`src/rtl/rate_control_mc.sv`:
```
// rate_control_mc: per-channel token-bucket rate limiters feeding a round-robin
// arbiter that loads a single registered output stream.

module rate_control_mc_ch #(
    parameter int COUNT_WIDTH  = 32,
    parameter int CREDIT_WIDTH = 4
) (
    input  logic                    clk_i,
    input  logic                    rst_ni,
    input  logic                    enable_i,
    input  logic [COUNT_WIDTH-1:0]  period_i,
    input  logic [CREDIT_WIDTH-1:0] ceil_i,
    input  logic                    xfer_i,
    output logic                    credit_ok_o
);
    logic [COUNT_WIDTH-1:0]  cnt_q, cnt_d;
    logic [CREDIT_WIDTH-1:0] credit_q, credit_d, credit_net;
    logic                    unthrottled;

    assign unthrottled = (period_i == '0);
    assign credit_ok_o = unthrottled || (credit_q != '0);

    // A beat leaving this cycle frees room, so the counter keeps running and a
    // saturated single-credit channel still sustains one beat per period.
    assign credit_net = (xfer_i && !unthrottled) ? credit_q - CREDIT_WIDTH'(1) : credit_q;

    always_comb begin
        cnt_d    = cnt_q;
        credit_d = credit_q;
        if (!enable_i) begin
            cnt_d    = '0;
            credit_d = '0;
        end else if (unthrottled) begin
            cnt_d = '0;
        end else if (credit_net < ceil_i) begin
            if (cnt_q >= period_i - COUNT_WIDTH'(1)) begin
                cnt_d    = '0;
                credit_d = credit_net + CREDIT_WIDTH'(1);
            end else begin
                cnt_d    = cnt_q + COUNT_WIDTH'(1);
                credit_d = credit_net;
            end
        end else begin
            cnt_d    = '0;
            credit_d = credit_net;
        end
    end

    always_ff @(posedge clk_i or negedge rst_ni) begin
        if (!rst_ni) begin
            cnt_q    <= '0;
            credit_q <= '0;
        end else begin
            cnt_q    <= cnt_d;
            credit_q <= credit_d;
        end
    end
endmodule

module rate_control_mc #(
    parameter int COUNT_WIDTH  = 32,
    parameter int AXIS_WIDTH   = 32,
    parameter int NUM_CH       = 4,
    parameter int CREDIT_WIDTH = 4
) (
    input  logic                          clk_i,
    input  logic                          rst_ni,
    input  logic [NUM_CH-1:0]             enable_i,
    input  logic [NUM_CH*COUNT_WIDTH-1:0] cycles_per_sample_i,
    input  logic [CREDIT_WIDTH-1:0]       max_credit_i,
    input  logic [NUM_CH*AXIS_WIDTH-1:0]  s_data_i,
    input  logic [NUM_CH-1:0]             s_valid_i,
    output logic [NUM_CH-1:0]             s_ready_o,
    output logic [AXIS_WIDTH-1:0]         m_data_o,
    output logic [$clog2(NUM_CH)-1:0]     m_chan_o,
    output logic                          m_valid_o,
    input  logic                          m_ready_i
);
    localparam int CHW = $clog2(NUM_CH);
    localparam int IW  = CHW + 1;

    logic [NUM_CH-1:0][COUNT_WIDTH-1:0] period_v;
    logic [NUM_CH-1:0][AXIS_WIDTH-1:0]  data_v;
    logic [CREDIT_WIDTH-1:0]            ceil_eff;
    logic [NUM_CH-1:0]                  credit_ok, elig, xfer;
    logic                               loadable, gnt_vld;
    logic [CHW-1:0]                     gnt_idx, ptr_q, ptr_d;
    logic [IW-1:0]                      scan;
    logic                               m_valid_q, m_valid_d;
    logic [AXIS_WIDTH-1:0]              m_data_q, m_data_d;
    logic [CHW-1:0]                     m_chan_q, m_chan_d;

    assign period_v = cycles_per_sample_i;
    assign data_v   = s_data_i;
    assign ceil_eff = (max_credit_i == '0) ? CREDIT_WIDTH'(1) : max_credit_i;
    assign loadable = rst_ni && (!m_valid_q || m_ready_i);
    assign elig     = enable_i & s_valid_i & credit_ok;
    assign xfer     = s_ready_o & s_valid_i;

    for (genvar g = 0; g < NUM_CH; g++) begin : g_ch
        rate_control_mc_ch #(
            .COUNT_WIDTH (COUNT_WIDTH),
            .CREDIT_WIDTH(CREDIT_WIDTH)
        ) u_ch (
            .clk_i      (clk_i),
            .rst_ni     (rst_ni),
            .enable_i   (enable_i[g]),
            .period_i   (period_v[g]),
            .ceil_i     (ceil_eff),
            .xfer_i     (xfer[g]),
            .credit_ok_o(credit_ok[g])
        );
    end

    // ptr_q is the first channel searched; it moves to one past each winner.
    always_comb begin
        gnt_vld   = 1'b0;
        gnt_idx   = '0;
        scan      = '0;
        s_ready_o = '0;
        for (int k = 0; k < NUM_CH; k++) begin
            scan = IW'(ptr_q) + IW'(k);
            if (scan >= IW'(NUM_CH)) scan = scan - IW'(NUM_CH);
            if (!gnt_vld && loadable && elig[scan[CHW-1:0]]) begin
                gnt_vld = 1'b1;
                gnt_idx = scan[CHW-1:0];
            end
        end
        if (gnt_vld) s_ready_o[gnt_idx] = 1'b1;
    end

    always_comb begin
        m_valid_d = m_valid_q;
        m_data_d  = m_data_q;
        m_chan_d  = m_chan_q;
        ptr_d     = ptr_q;
        if (gnt_vld) begin
            m_valid_d = 1'b1;
            m_data_d  = data_v[gnt_idx];
            m_chan_d  = gnt_idx;
            ptr_d     = (gnt_idx == CHW'(NUM_CH-1)) ? '0 : gnt_idx + CHW'(1);
        end else if (m_ready_i) begin
            m_valid_d = 1'b0;
        end
    end

    always_ff @(posedge clk_i or negedge rst_ni) begin
        if (!rst_ni) begin
            m_valid_q <= 1'b0;
            m_data_q  <= '0;
            m_chan_q  <= '0;
            ptr_q     <= '0;
        end else begin
            m_valid_q <= m_valid_d;
            m_data_q  <= m_data_d;
            m_chan_q  <= m_chan_d;
            ptr_q     <= ptr_d;
        end
    end

    assign m_valid_o = m_valid_q;
    assign m_data_o  = m_data_q;
    assign m_chan_o  = m_chan_q;
endmodule
```
`config.mk`:
```
export PLATFORM = asap7
export DESIGN_NAME = rate_control_mc
export DESIGN_NICKNAME = d
export VERILOG_FILES = /design/src/rtl/rate_control_mc.sv
export SDC_FILE = /design/constraint.sdc
export NUM_CORES = 1
export LEC_CHECK = 0
export ABC_AREA = 1
export BUFFER_PORTS_ARGS = -buffer_cell BUFx2_ASAP7_75t_R
export CAP_MARGIN = 5
export CORE_MARGIN = 0.5
export CORE_UTILIZATION = 30
export CORNER = TC
export DETAILED_ROUTE_END_ITERATION = 8
export PLACE_DENSITY = 0.5
export SLEW_MARGIN = 5
export SYNTH_ARGS = -nofsm -noshare
export SYNTH_HDL_FRONTEND = slang
export SYNTH_SLANG_ARGS = --single-unit
```
`constraint.sdc`:
```
# times in ps, capacitances in fF
create_clock -name clk_i -period 660 [get_ports clk_i]
set_input_delay 33 -clock clk_i [delete_from_list [all_inputs] [get_ports clk_i]]
set_output_delay 33 -clock clk_i [all_outputs]
set_load 3 [all_outputs]
```
; ---- Word level (Yosys, flattened, before mapping)
; Index checks and enable logic that the tools add are counted.
; W data, S select, Z words.
[word_totals]
regBits = 181
inputBits = 271
output_inout_bits = 39
wordCells = 163
[classes]
n_reduce_logical = 36
n_eq_ne = 5
mux = 65
n_addsub = 24
bitwise_logic = 3
order_cmp = 18
[ops]
columns = cell, n
row1 = $mux W32, 17
row2 = $add A32 B1 Y32 const B, 4
row3 = $ge A32 B32 Y1, 4
row4 = $logic_not A32 Y1, 4
row5 = $sub A32 B1 Y32 const B, 4
row6 = $mux W4, 22
row7 = $bmux W32 S2, 1
row8 = $mux W2, 9
row9 = $add A4 B1 Y4 const B, 4
row10 = $lt A4 B4 Y1, 4
row11 = $reduce_bool A4 Y1, 4
row12 = $sub A4 B1 Y4 const B, 4
row13 = $lt A2 B3 Y1 const B, 5
row14 = $logic_and A1 B1 Y1, 13
row15 = $and A4 B4 Y4, 3
row16 = $mux W1, 11
row17 = $ge A3 B3 Y1 const B, 3
row18 = $bmux W1 S2, 4
row19 = $logic_not A1 Y1, 8
row20 = $ne A2 B2 Y1 const B, 4
row21 = $sub A2 B1 Y2 const B, 4
row22 = $add A2 B2 Y3 const B, 2
row23 = $logic_or A1 B1 Y1, 5
row24 = $logic_not A4 Y1, 1
row25 = 7 further kinds, 7

; ---- Logic depth before layout (Yosys ltp)
; Gate-level depths: netlist (run 1).
[logic_depth]
ltp_word = 32
mapped_depth = 24
depth_no_buf = 24

; ---- Modules after synthesis
; A second synthesis (run 1) with hierarchy kept.
[unflattened]
cells_unflattened = 2952
area_unflattened_um2 = 352.894
[modules_own_cells]
columns = module, seq_area_each_um2, cells_each, instances, area_each_um2
row1 = rate_control_mc_ch (g_ch[1].u_ch ...), 13.647, 627, 3, 73.250
row2 = rate_control_mc_ch (g_ch[0].u_ch), 13.647, 577, 1, 68.395
row3 = rate_control_mc, 14.026, 494, 1, 64.750

; ---- Worst setup path before layout (run 1)
; No wires, ideal clock.
[synth_timing]
path_type = register -> register
from = register g_ch[0].u_ch.credit_q[0]
to = register g_ch[3].u_ch.cnt_q[22]
setup_slack_ps = 73.3
setup_ps = 19.0
required_time_ps = 641.0
stages_incl_launch_ff = 22
period_less_slack_ps = 586.7
arrival_time_ps = 567.7
n_path_buf = 1
path_cell_list = DFFASRHQNx1 > INVx1 > OR3x1 > NOR2x1 > OAI21x1 > NAND3x1 > AOI21x1 > OAI21x1 > INVx1 > NOR2x2 > NAND3x1 > NAND2x2 > AND3x1 > NAND2x1 > OR2x2 > NAND2x1 > INVx2 > OAI21x1 > OAI21x1 > NOR2x2 > BUFx4f > AND3x4
[synth_via]
elab_chain_cells = 31
elab_cells_between_ends = 42
cone_classes = 3 x order compare / 23 x mux / 2 x bitwise / 14 x reduce/logical
[synth_rtl]
columns = item, line
row1 = start: declaration, 17  ; logic [CREDIT_WIDTH-1:0] credit_q, credit_d, credit_net;
row2 = start signal: assignment, 55  ; credit_q <= credit_d;
row3 = $reduce_bool A4 Y1 *, 21  ; assign credit_ok_o = unthrottled || (credit_q != '0);
row4 = $logic_or A1 B1 Y1 *, 21
row5 = $and A4 B4 Y4 *, 97  ; assign elig = enable_i & s_valid_i & credit_ok;
row6 = $bmux W1 S2, 124  ; if (!gnt_vld && loadable && elig[scan[CHW-1:0]]) begin
row7 = $mux W1 (implied by the code), 124
row8 = $logic_and A1 B1 Y1, 124
row9 = $mux W1, 124
row10 = $logic_not A1 Y1, 124
row11 = [16 not listed], -
row12 = $and A4 B4 Y4 *, 98  ; assign xfer = s_ready_o & s_valid_i;
row13 = $logic_and A1 B1 Y1 *, 25  ; assign credit_net = (xfer_i && !unthrottled) ? credit_q - CREDIT_WIDTH'(1) : credit_q;
row14 = $mux W4 *, 25
row15 = $lt A4 B4 Y1 *, 35  ; end else if (credit_net < ceil_i) begin
row16 = $mux W32 *, 35
row17 = $mux W32 *, 33  ; end else if (unthrottled) begin
row18 = $mux W32 *, 30  ; if (!enable_i) begin
row19 = via g_ch[3].u_ch.cnt_d[22], 16  ; logic [COUNT_WIDTH-1:0] cnt_q, cnt_d;
row20 = end signal: assignment, 54  ; cnt_q <= cnt_d;
row21 = end: declaration, 16
; The timed path passes the listed nets; every way through them passes the cells marked *. The select of a mux whose other input is x is not followed.
; A chain may end at the register's enable or synchronous reset.

; ---- Final worst setup path (run 1)
[layout_timing]
from = register g_ch[0].u_ch.credit_q[2]
to = register g_ch[2].u_ch.cnt_q[29]
[layout_via]
elab_chain_cells = 31
elab_cells_between_ends = 42
cone_classes = 3 x order compare / 23 x mux / 2 x bitwise / 14 x reduce/logical
[layout_rtl]
columns = item, line
row1 = $reduce_bool A4 Y1 *, 21
row2 = $logic_or A1 B1 Y1 *, 21
row3 = $and A4 B4 Y4 *, 97
row4 = $bmux W1 S2, 124
row5 = $mux W1 (implied by the code), 124
row6 = $logic_and A1 B1 Y1, 124
row7 = $mux W1, 124
row8 = $logic_not A1 Y1, 124
row9 = [16 not listed], -
row10 = $and A4 B4 Y4 *, 98
row11 = $logic_and A1 B1 Y1 *, 25
row12 = $mux W4 *, 25
row13 = $lt A4 B4 Y1 *, 35
row14 = $mux W32 *, 35
row15 = $mux W32 *, 33
row16 = $mux W32 *, 30
row17 = via g_ch[2].u_ch.cnt_d[29], 16
row18 = end signal: assignment, 54
row19 = end: declaration, 16
; Marked as above.

==> implementation parameters, run 1 <==
Parameter                              Value

Pwr
  Post-route total power    1540 uW
  Reported leakage power    0.236 uW
  Power Density    5060 mW/mm^2
  Maximum vdd ir drop    3.14 mV

STA
  Post-route clock skew    6.97 ps
  Tightest slew margin relative to the limit    29.8%
  RSZ-0062 raised after global routing    no
  Share of the cycle needed by the critical path after routing    95.1%
  Final Setup Violations    0
  Worst Hold Slack    6.95 ps
  Transition time at the pin with the least slew margin    225 ps
  Final critical delay including setup and external delays    628 ps
  Final count of pins violating max slew    0
  Achievable frequency    1590 MHz
  TNS Setup    0 ps
  Number of hold violations in the final report    0

Critical path
  Maximum fanout along the worst path    31
  Worst EP required    722 ps
  Cell class contributing the biggest share of worst-path delay    simple AND/OR/NAND/NOR gates
  Cells along the critical path    INVx1 > OR3x1 > NOR2x1 > OAI21x1 > NAND3x1 > AOI21x1 > OAI21x1 > NAND3x1 > NOR2x1 > OAI21x1 > NAND2x2 > NOR2x2 > NAND2x2 > NAND2x2 > XOR2x2 > AOI21x1 > OAI21x1 > NOR2x2 > BUFx6f > AND3x2
  Arrival time at the worst endpoint    689 ps
  Largest stage delay on the critical path    67 ps
  Type of the setup path with the least slack    flip-flop to flip-flop
  Critical Path Source Type    flip-flop
  Worst Setup End Kind    flip-flop
  Buffers plus inverters on the worst setup path    2
  Library cell appearing most often on the critical path    OAI21x1
  Cell with the biggest individual delay on the critical path    DFFASRHQNx1

Route
  Number of nets with antenna violations after routing    0
  DRC errors left    0
  Iteration-0 DRC count of the detailed router    262
  First-pass detailed-route iteration total    6
  WL final    5.67 mm
  Avg Vias per Cell    6.49
  Routed wire per std cell    1.91 um
  Vias    19300

Final layout
  Share of layout cells above drive strength 1    32.7%
  Nets@finish    2961
  Area growth from synthesis to final layout    18.9%
  Non-filler instance count after layout    2971
  Core occupancy in the finished layout    36.1%
  Fill cells    4327
  Footprint of the multi-input gates    166 sq um
  Antenna diode count    0
  FF+latch area    68.6 sq um

Yosys
  Number of warnings issued by yosys    1
  Synthesized-area fraction occupied by and/or/nand/nor cells    33.9%
  Cell area after synthesis    256 sq um
  Arithmetic-cell share of the synthesized area counting full adders, half adders and majority gates    0.462%
  Cells after synthesis    2171
  Parity-gate share of the synthesized area counting xor and xnor cells    8.91%
  Mapped Avg Cell Area    0.118 sq um
  Compound-Gate Fraction of Synth Area    21.5%
  Seq cells post-synth    181
  Unique masters post-synth    42
  Main combinational cell family by area after synthesis    simple AND/OR/NAND/NOR gates
  Sequential cell area fraction in the yosys report    26.8%

Status
  Run status    finished, final reports clean

Place
  DP Cell Count    2904
  Placer's final routability congestion estimate    0.563
  Detail Placement HPWL    4.61 mm
  IO buf count    309

Global route
  Total congestion overflow    0
  GR Util All Layers    7.52%
  Wire length of the first global-routing pass    8.80 mm
  Vias in the first global route    18400
  Largest net degree at the start of global routing    77

Clock tree
  Clock latency on the worst-skew pair    85 ps
  Number of buffers on the longest clock path    2
  TritonCTS Buffers    17
  Clock Tree Root    BUFx8
  Level count of the clock H-tree    4
  Clock net sink count    181
  CTS tree    built
  Reg clk slew, reported paths    17 ps

Floorplan
  Core area    841 sq um
  Effective utilization at floorplan    30.4%
  I/O pin count    310
  Area of the die    912 sq um
  Row count    107
  Die Wd    30.2 um
  Height of the die    30.2 um

Worst hold path
  Type of the tightest min-delay check    input pin to flip-flop

Job
  Number of maximum-capacitance constraint violations    0
sequential cells by signal (all words and copies together) (netlist names):
register,cells
m_data_o,32
g_ch.u_ch.cnt_q,128
m_chan_o,2
ptr_q,2
g_ch.u_ch.credit_q,16
m_valid_o,1
layer usage:
layer | track usage [%] | routed length [um] | vias up | share of wire, %
M3 | 14.8 | 2660 | 729 | 47
M4 | 1.67 | 391 | 229 | 6.9
M1 | - | - | 7804 | -
M5 | 1.89 | 201 | 0 | 3.5
M6 | 0 | 0 | 0 | 0
M7 | 0 | 0 | - | 0
M2 | 18.2 | 2420 | 10500 | 43
synth_stat cells, drive strengths merged:
library cell    n  area [sq um]
OAI22           3         0.437
AO221           1         0.146
AO32            5         0.583
NOR3           10          1.74
TIEHI           1        0.0437
DFFASRHQN     181          68.6
OA22            4         0.583
NOR2          254          23.1
AND3          157          17.6
AOI211          1         0.175
OR3            26          2.27
XOR2          120          19.2
XNOR2          22          3.53
OA21           75          7.65
AOI221          1         0.204
AOI21          74          8.63
AO22           67          8.79
OR4             7         0.714
AOI22           5         0.729
MAJ             9          1.18
INV           413          18.1
AO21          139          12.2
NAND3          27          4.33
BUF            40          3.43
AND2          130          12.1
OAI21         116          13.5
OR5             1         0.117
AND5            3         0.350
AND4            7         0.714
OR2            18          1.57
OA211          11          1.28
NAND2         243          22.0
final cells by class:
cell class | count | share of cell area, %
clock buffers | 17 | 1.75
clock inverters | 15 | 1.21
inverters | 413 | 5.96
multi-input cells | 1537 | 54.5
flip-flops and latches | 181 | 22.6
well taps | 268 | 2.57
tie cells | 181 | 2.60
repair buffers | 359 | 8.84
where the power goes:
group          switching (uW)  total [uW]  internal (uW)
clock                     173         364            192
combinational             512         868            356
sequential               25.8         305            280
total                     710        1540            828
placed cells by master (no fill, tap or decap), types with 13 or more instances in the layout:
cell / synthesis / layout
INVx1: 410 / 409
OA21x2: 75 / 75
AND2x2: 118 / 118
NAND2x1: 230 / 230
NAND2x2: 13 / 13
AOI21x1: 74 / 74
BUFx3: 4 / 21
OAI21x1: 116 / 116
AND3x2: 43 / 43
OR2x2: 18 / 18
OR3x1: 26 / 26
XNOR2x2: 22 / 22
NAND3x1: 27 / 27
NOR2x1: 239 / 239
NOR2x2: 15 / 16
BUFx2: 29 / 332
AND3x1: 86 / 86
DFFASRHQNx1: 181 / 181
XOR2x2: 120 / 120
AO21x1: 139 / 139
BUFx16f: 0 / 16
AO22x1: 67 / 67
AND3x4: 28 / 28
TIEHIx1: 1 / 181
through the flow:
stage | worst slack [ps] | cell area (sq um)
after floorplan | 73.3 | 264
after global placement | 11.0 | 292
after detailed placement | 1.52 | 292
after CTS | 2.91 | 303
after global routing | 1.74 | 304
final | 32.4 | 304
repair_timing:
item / CTS / global route
resized for setup: 0 / 2
hold buffers: 24 / 0
endpoints found under the hold margin: 30 / 0
setup buffers: 0 / 10
endpoints found under the setup margin: 0 / 49
cell families after synthesis:
family,Yosys count
AO/OA/AOI/OAI,502
other,1
adder cells (fa/ha/maj),9
AND/OR/NAND/NOR,883
buffers and inverters,453
flip-flops,181
XOR/XNOR,142
tightest hold or removal path: stages:
cell	delay (ps)
BUFx2	15
AO22x1	18
OA21x2	22
AO21x1	18
path summary, 6_finish.rpt:
kind,to,start,slack [ps],cells past startpoint
worst max-delay path,g_ch[2].u_ch.cnt_q[29]$_DFF_PN0_,g_ch[0].u_ch.credit_q[2]$_DFFE_PN0P_,32,20
max in group asynchronous,m_data_o[24]$_DFFE_PN0P_,rst_ni,454,6
worst min register to register,g_ch[1].u_ch.cnt_q[31]$_DFF_PN0_,g_ch[1].u_ch.cnt_q[30]$_DFF_PN0_,69,2
worst max register to register,g_ch[2].u_ch.cnt_q[29]$_DFF_PN0_,g_ch[0].u_ch.credit_q[2]$_DFFE_PN0P_,32,20
min in group asynchronous,g_ch[3].u_ch.cnt_q[31]$_DFF_PN0_,rst_ni,13,5
worst min-delay path,m_data_o[30]$_DFFE_PN0P_,s_data_i[62],7,4
No activity file was read; power rests on OpenSTA's default activity.
==> run 2: changes to the inputs <==
- CORE_ASPECT_RATIO: default -> 0.75
- clock period: 660 -> 670 ps (I/O delays scaled with it)
==> implementation parameters, run 2 (synthesis gave the netlist of run 1 again) <==
Parameter                              Value

Place
  DP Cell Count    2867 (-1.3%)
  Post-placement cell area    291 sq um (-0.41%)
  Placer's final routability congestion estimate    0.578 (+2.6%)
  IO buf count    309 (unchanged)
  Detail Placement HPWL    4.65 mm (+0.75%)

Critical path
  Arrival time at the worst endpoint    704 ps (+15 ps)
  Setup slack, reg-to-reg    30 ps (-3 ps)
  Worst EP required    734 ps (+12 ps)
  Buffers plus inverters on the worst setup path    3 (+1)
  Type of the setup path with the least slack    flip-flop to flip-flop
  Worst Setup End Kind    flip-flop
  Cells on worst reg2reg path    21 (+5.0%)
  Startpoint of the lowest-slack register-to-register path    g_ch[0].u_ch.credit_q[2]$_DFFE_PN0P_
  Cell with the biggest individual delay on the critical path    DFFASRHQNx1
  End of the worst register-to-register path    g_ch[1].u_ch.cnt_q[1]$_DFF_PN0_
  Critical Path Source Type    flip-flop
  Maximum fanout along the worst path    11 (-65%)
  Largest stage delay on the critical path    67 ps (about the same)
  Cell class contributing the biggest share of worst-path delay    simple AND/OR/NAND/NOR gates
  Library cell appearing most often on the critical path    NOR2x1
  Cells along the critical path    INVx1 > OR3x1 > NOR2x1 > OAI21x1 > AOI21x1 > NOR2x1 > OAI21x1 > NOR2x1 > INVx1 > NOR2x1 > OAI21x1 > NOR2x2 > NAND2x2 > NOR2x1 > XOR2x2 > NAND2x1 > NAND2x1 > OAI21x1 > NOR2x2 > BUFx3 > AND3x2

Pwr
  Proportion of power drawn by the clock network    23.1% (-0.6 points)
  Comb pwr share    57.0% (+0.5 points)
  Switching Fraction    45.8% (-0.43 points)
  Total internal power    821 uW (-0.83%)
  Power Density    4990 mW/mm^2 (-1.4%)
  Reported net switching power    692 uW (-2.5%)
  Reported leakage power    0.236 uW (+0.15%)
  Sequential fraction of design power    19.9% (about the same)
  Maximum vdd ir drop    2.33 mV (-26%)

Global route
  M2 capacity usage during global routing    18.2% (-0.028 points)
  Wire length of the first global-routing pass    8.98 mm (+2.0%)
  M4 layer usage reported by global route    2.04% (+0.36 points)
  Vias in the first global route    18700 (+1.8%)
  GR Util All Layers    7.62% (+0.10 points)
  Layer with the highest usage    M2
  M3 usage in global routing    14.8% (-0.020 points)
  Total congestion overflow    0 (unchanged)
  Largest net degree at the start of global routing    140 (+82%)

Route
  Number of nets with antenna violations after routing    0 (unchanged)
  Routed wire per std cell    1.93 um (+1.3%)
  WL final    5.70 mm (+0.56%)
  M4 wire length    324 um (-17%)
  M3 routed WL    2.69 mm (+0.98%)
  Iteration-0 DRC count of the detailed router    232 (-11%)
  Avg Vias per Cell    6.55 (+0.91%)
  First-pass detailed-route iteration total    4 (-2)
  M2 wire length    2.45 mm (+1.4%)
  Vias    19300 (+0.13%)
  DRC errors left    0 (unchanged)

Clock tree
  Clock Tree Root    BUFx8
  Clock net sink count    181 (unchanged)
  TritonCTS Buffers    17 (unchanged)
  Number of buffers on the longest clock path    2 (unchanged)
  Level count of the clock H-tree    4 (unchanged)
  Clock latency on the worst-skew pair    87 ps (+2 ps)
  CTS tree    built
  Reg clk slew, reported paths    16 ps (about the same)

STA
  RSZ-0062 raised after global routing    no
  Tightest slew margin relative to the limit    33.8% (+4.0 points)
  Final count of pins violating max slew    0 (unchanged)
  Final critical delay including setup and external delays    640 ps (+12.9 ps)
  Worst Hold Slack    7.92 ps (+0.970 ps)
  Achievable frequency    1560 MHz (-2.0%)
  Share of the cycle needed by the critical path after routing    95.6% (+0.51 points)
  TNS Setup    0 ps (unchanged)
  Transition time at the pin with the least slew margin    212 ps (-12.9 ps)
  Final Setup Violations    0 (unchanged)
  Number of hold violations in the final report    0 (unchanged)
  Post-route clock skew    8.87 ps (+1.90 ps)

Final layout
  Share of layout cells above drive strength 1    33.0% (+0.30 points)
  Core occupancy in the finished layout    35.9% (-0.23 points)
  Area growth from synthesis to final layout    18.7%
  Fill cells    4369 (+0.97%)
  Number of flip-flops under the largest register name    128 (unchanged)
  Register with the highest flop count    g_ch.u_ch.cnt_q
  Leading cell types in the layout, fill and taps excluded    INVx1, BUFx2, NOR2x1, NAND2x1
  Antenna diode count    0 (unchanged)
  Most common cell after layout, fill and taps aside    INVx1
  Nets@finish    2973 (+0.41%)
  Non-filler instance count after layout    2948 (-0.77%)
  Finished Cell Area    303 sq um (-0.18%)

Worst hold path
  Cell depth of the worst hold path    4 (unchanged)
  Type of the tightest min-delay check    input pin to flip-flop
  Endpoint, Worst Hold    m_data_o[13]$_DFFE_PN0P_
  Start point of the worst min-delay path    s_data_i[45]

Status
  Run status    finished, final reports clean

Floorplan
  I/O pin count    310 (unchanged)
  Area of the die    912 sq um (about the same)
  Core area    845 sq um (+0.46%)
  Effective utilization at floorplan    30.3% (-0.14 points)
  Row count    93 (-13%)
  Height of the die    26.3 um (-13%)
  Die Wd    34.7 um (+15%)

Job
  Number of maximum-capacitance constraint violations    0 (unchanged)
-- run 2: worst max-delay path by stage --
stage,start,end,slack (ps),cells after the start
final,g_ch[0].u_ch.credit_q[2]$_DFFE_PN0P_,g_ch[1].u_ch.cnt_q[1]$_DFF_PN0_,30,21
after global routing,g_ch[0].u_ch.credit_q[2]$_DFFE_PN0P_,g_ch[1].u_ch.cnt_q[3]$_DFF_PN0_,0.1,21
after CTS,g_ch[0].u_ch.credit_q[1]$_DFFE_PN0P_,g_ch[3].u_ch.cnt_q[10]$_DFF_PN0_,15,20
after detailed placement,cycles_per_sample_i[97],g_ch[3].u_ch.cnt_q[10]$_DFF_PN0_,10,22
after global placement,cycles_per_sample_i[0],g_ch[3].u_ch.cnt_q[8]$_DFF_PN0_,19,22
after floorplan,g_ch[0].u_ch.credit_q[0]$_DFFE_PN0P_,g_ch[3].u_ch.cnt_q[22]$_DFF_PN0_,83,21
-- run 2: worst min-delay path: cells and delay by family --
kind | cells | cell delay [ps]
compound gates | 3 | 58
buf+inv | 1 | 15
-- run 2: timing repair --
item / 4_1_cts / 5_1_grt
setup buffers: 0 / 5
resized for setup: 0 / 2
endpoints found under the setup margin: 0 / 34
hold buffers: 43 / 0
endpoints found under the hold margin: 40 / 0
-- run 2: final cells by class --
class / instances / area (sq um) / area share [%]
Multi-Input combinational cell: 1537 / 166 / 54.6
Clock inverter: 14 / 3.22 / 1.06
Timing Repair Buffer: 371 / 27.6 / 9.10
Clock buffer: 18 / 5.51 / 1.82
Sequential cell: 181 / 68.6 / 22.6
Tap cell: 233 / 6.79 / 2.24
Tie cell: 181 / 7.92 / 2.61
Inverter: 413 / 18.1 / 5.97
-- run 2: per-stage QoR --
step	total power (uW)	setup WS, ps
finish	1510	29.5
detailed placement	1140	9.71
CTS	1520	14.8
global route	1580	0.0975
floorplan	992	83.3
global placement	1140	18.6
-- run 2: routing by layer --
| metal | vias to the layer above | share of wire, % |
|---|---|---|
| M1 | 7827 | - |
| M2 | 10500 | 43 |
| M3 | 731 | 47 |
| M4 | 288 | 5.7 |
| M5 | 0 | 4.2 |
| M6 | 0 | 0 |
| M7 | - | 0 |
-- run 2: power groups by stage --
stage | combinational, uW | sequential, uW | clock (uW)
after floorplan | 691 | 301 | 0
after global placement | 833 | 307 | 0
after detailed placement | 835 | 307 | 0
after CTS | 860 | 302 | 357
after global routing | 907 | 303 | 370
final | 862 | 301 | 350
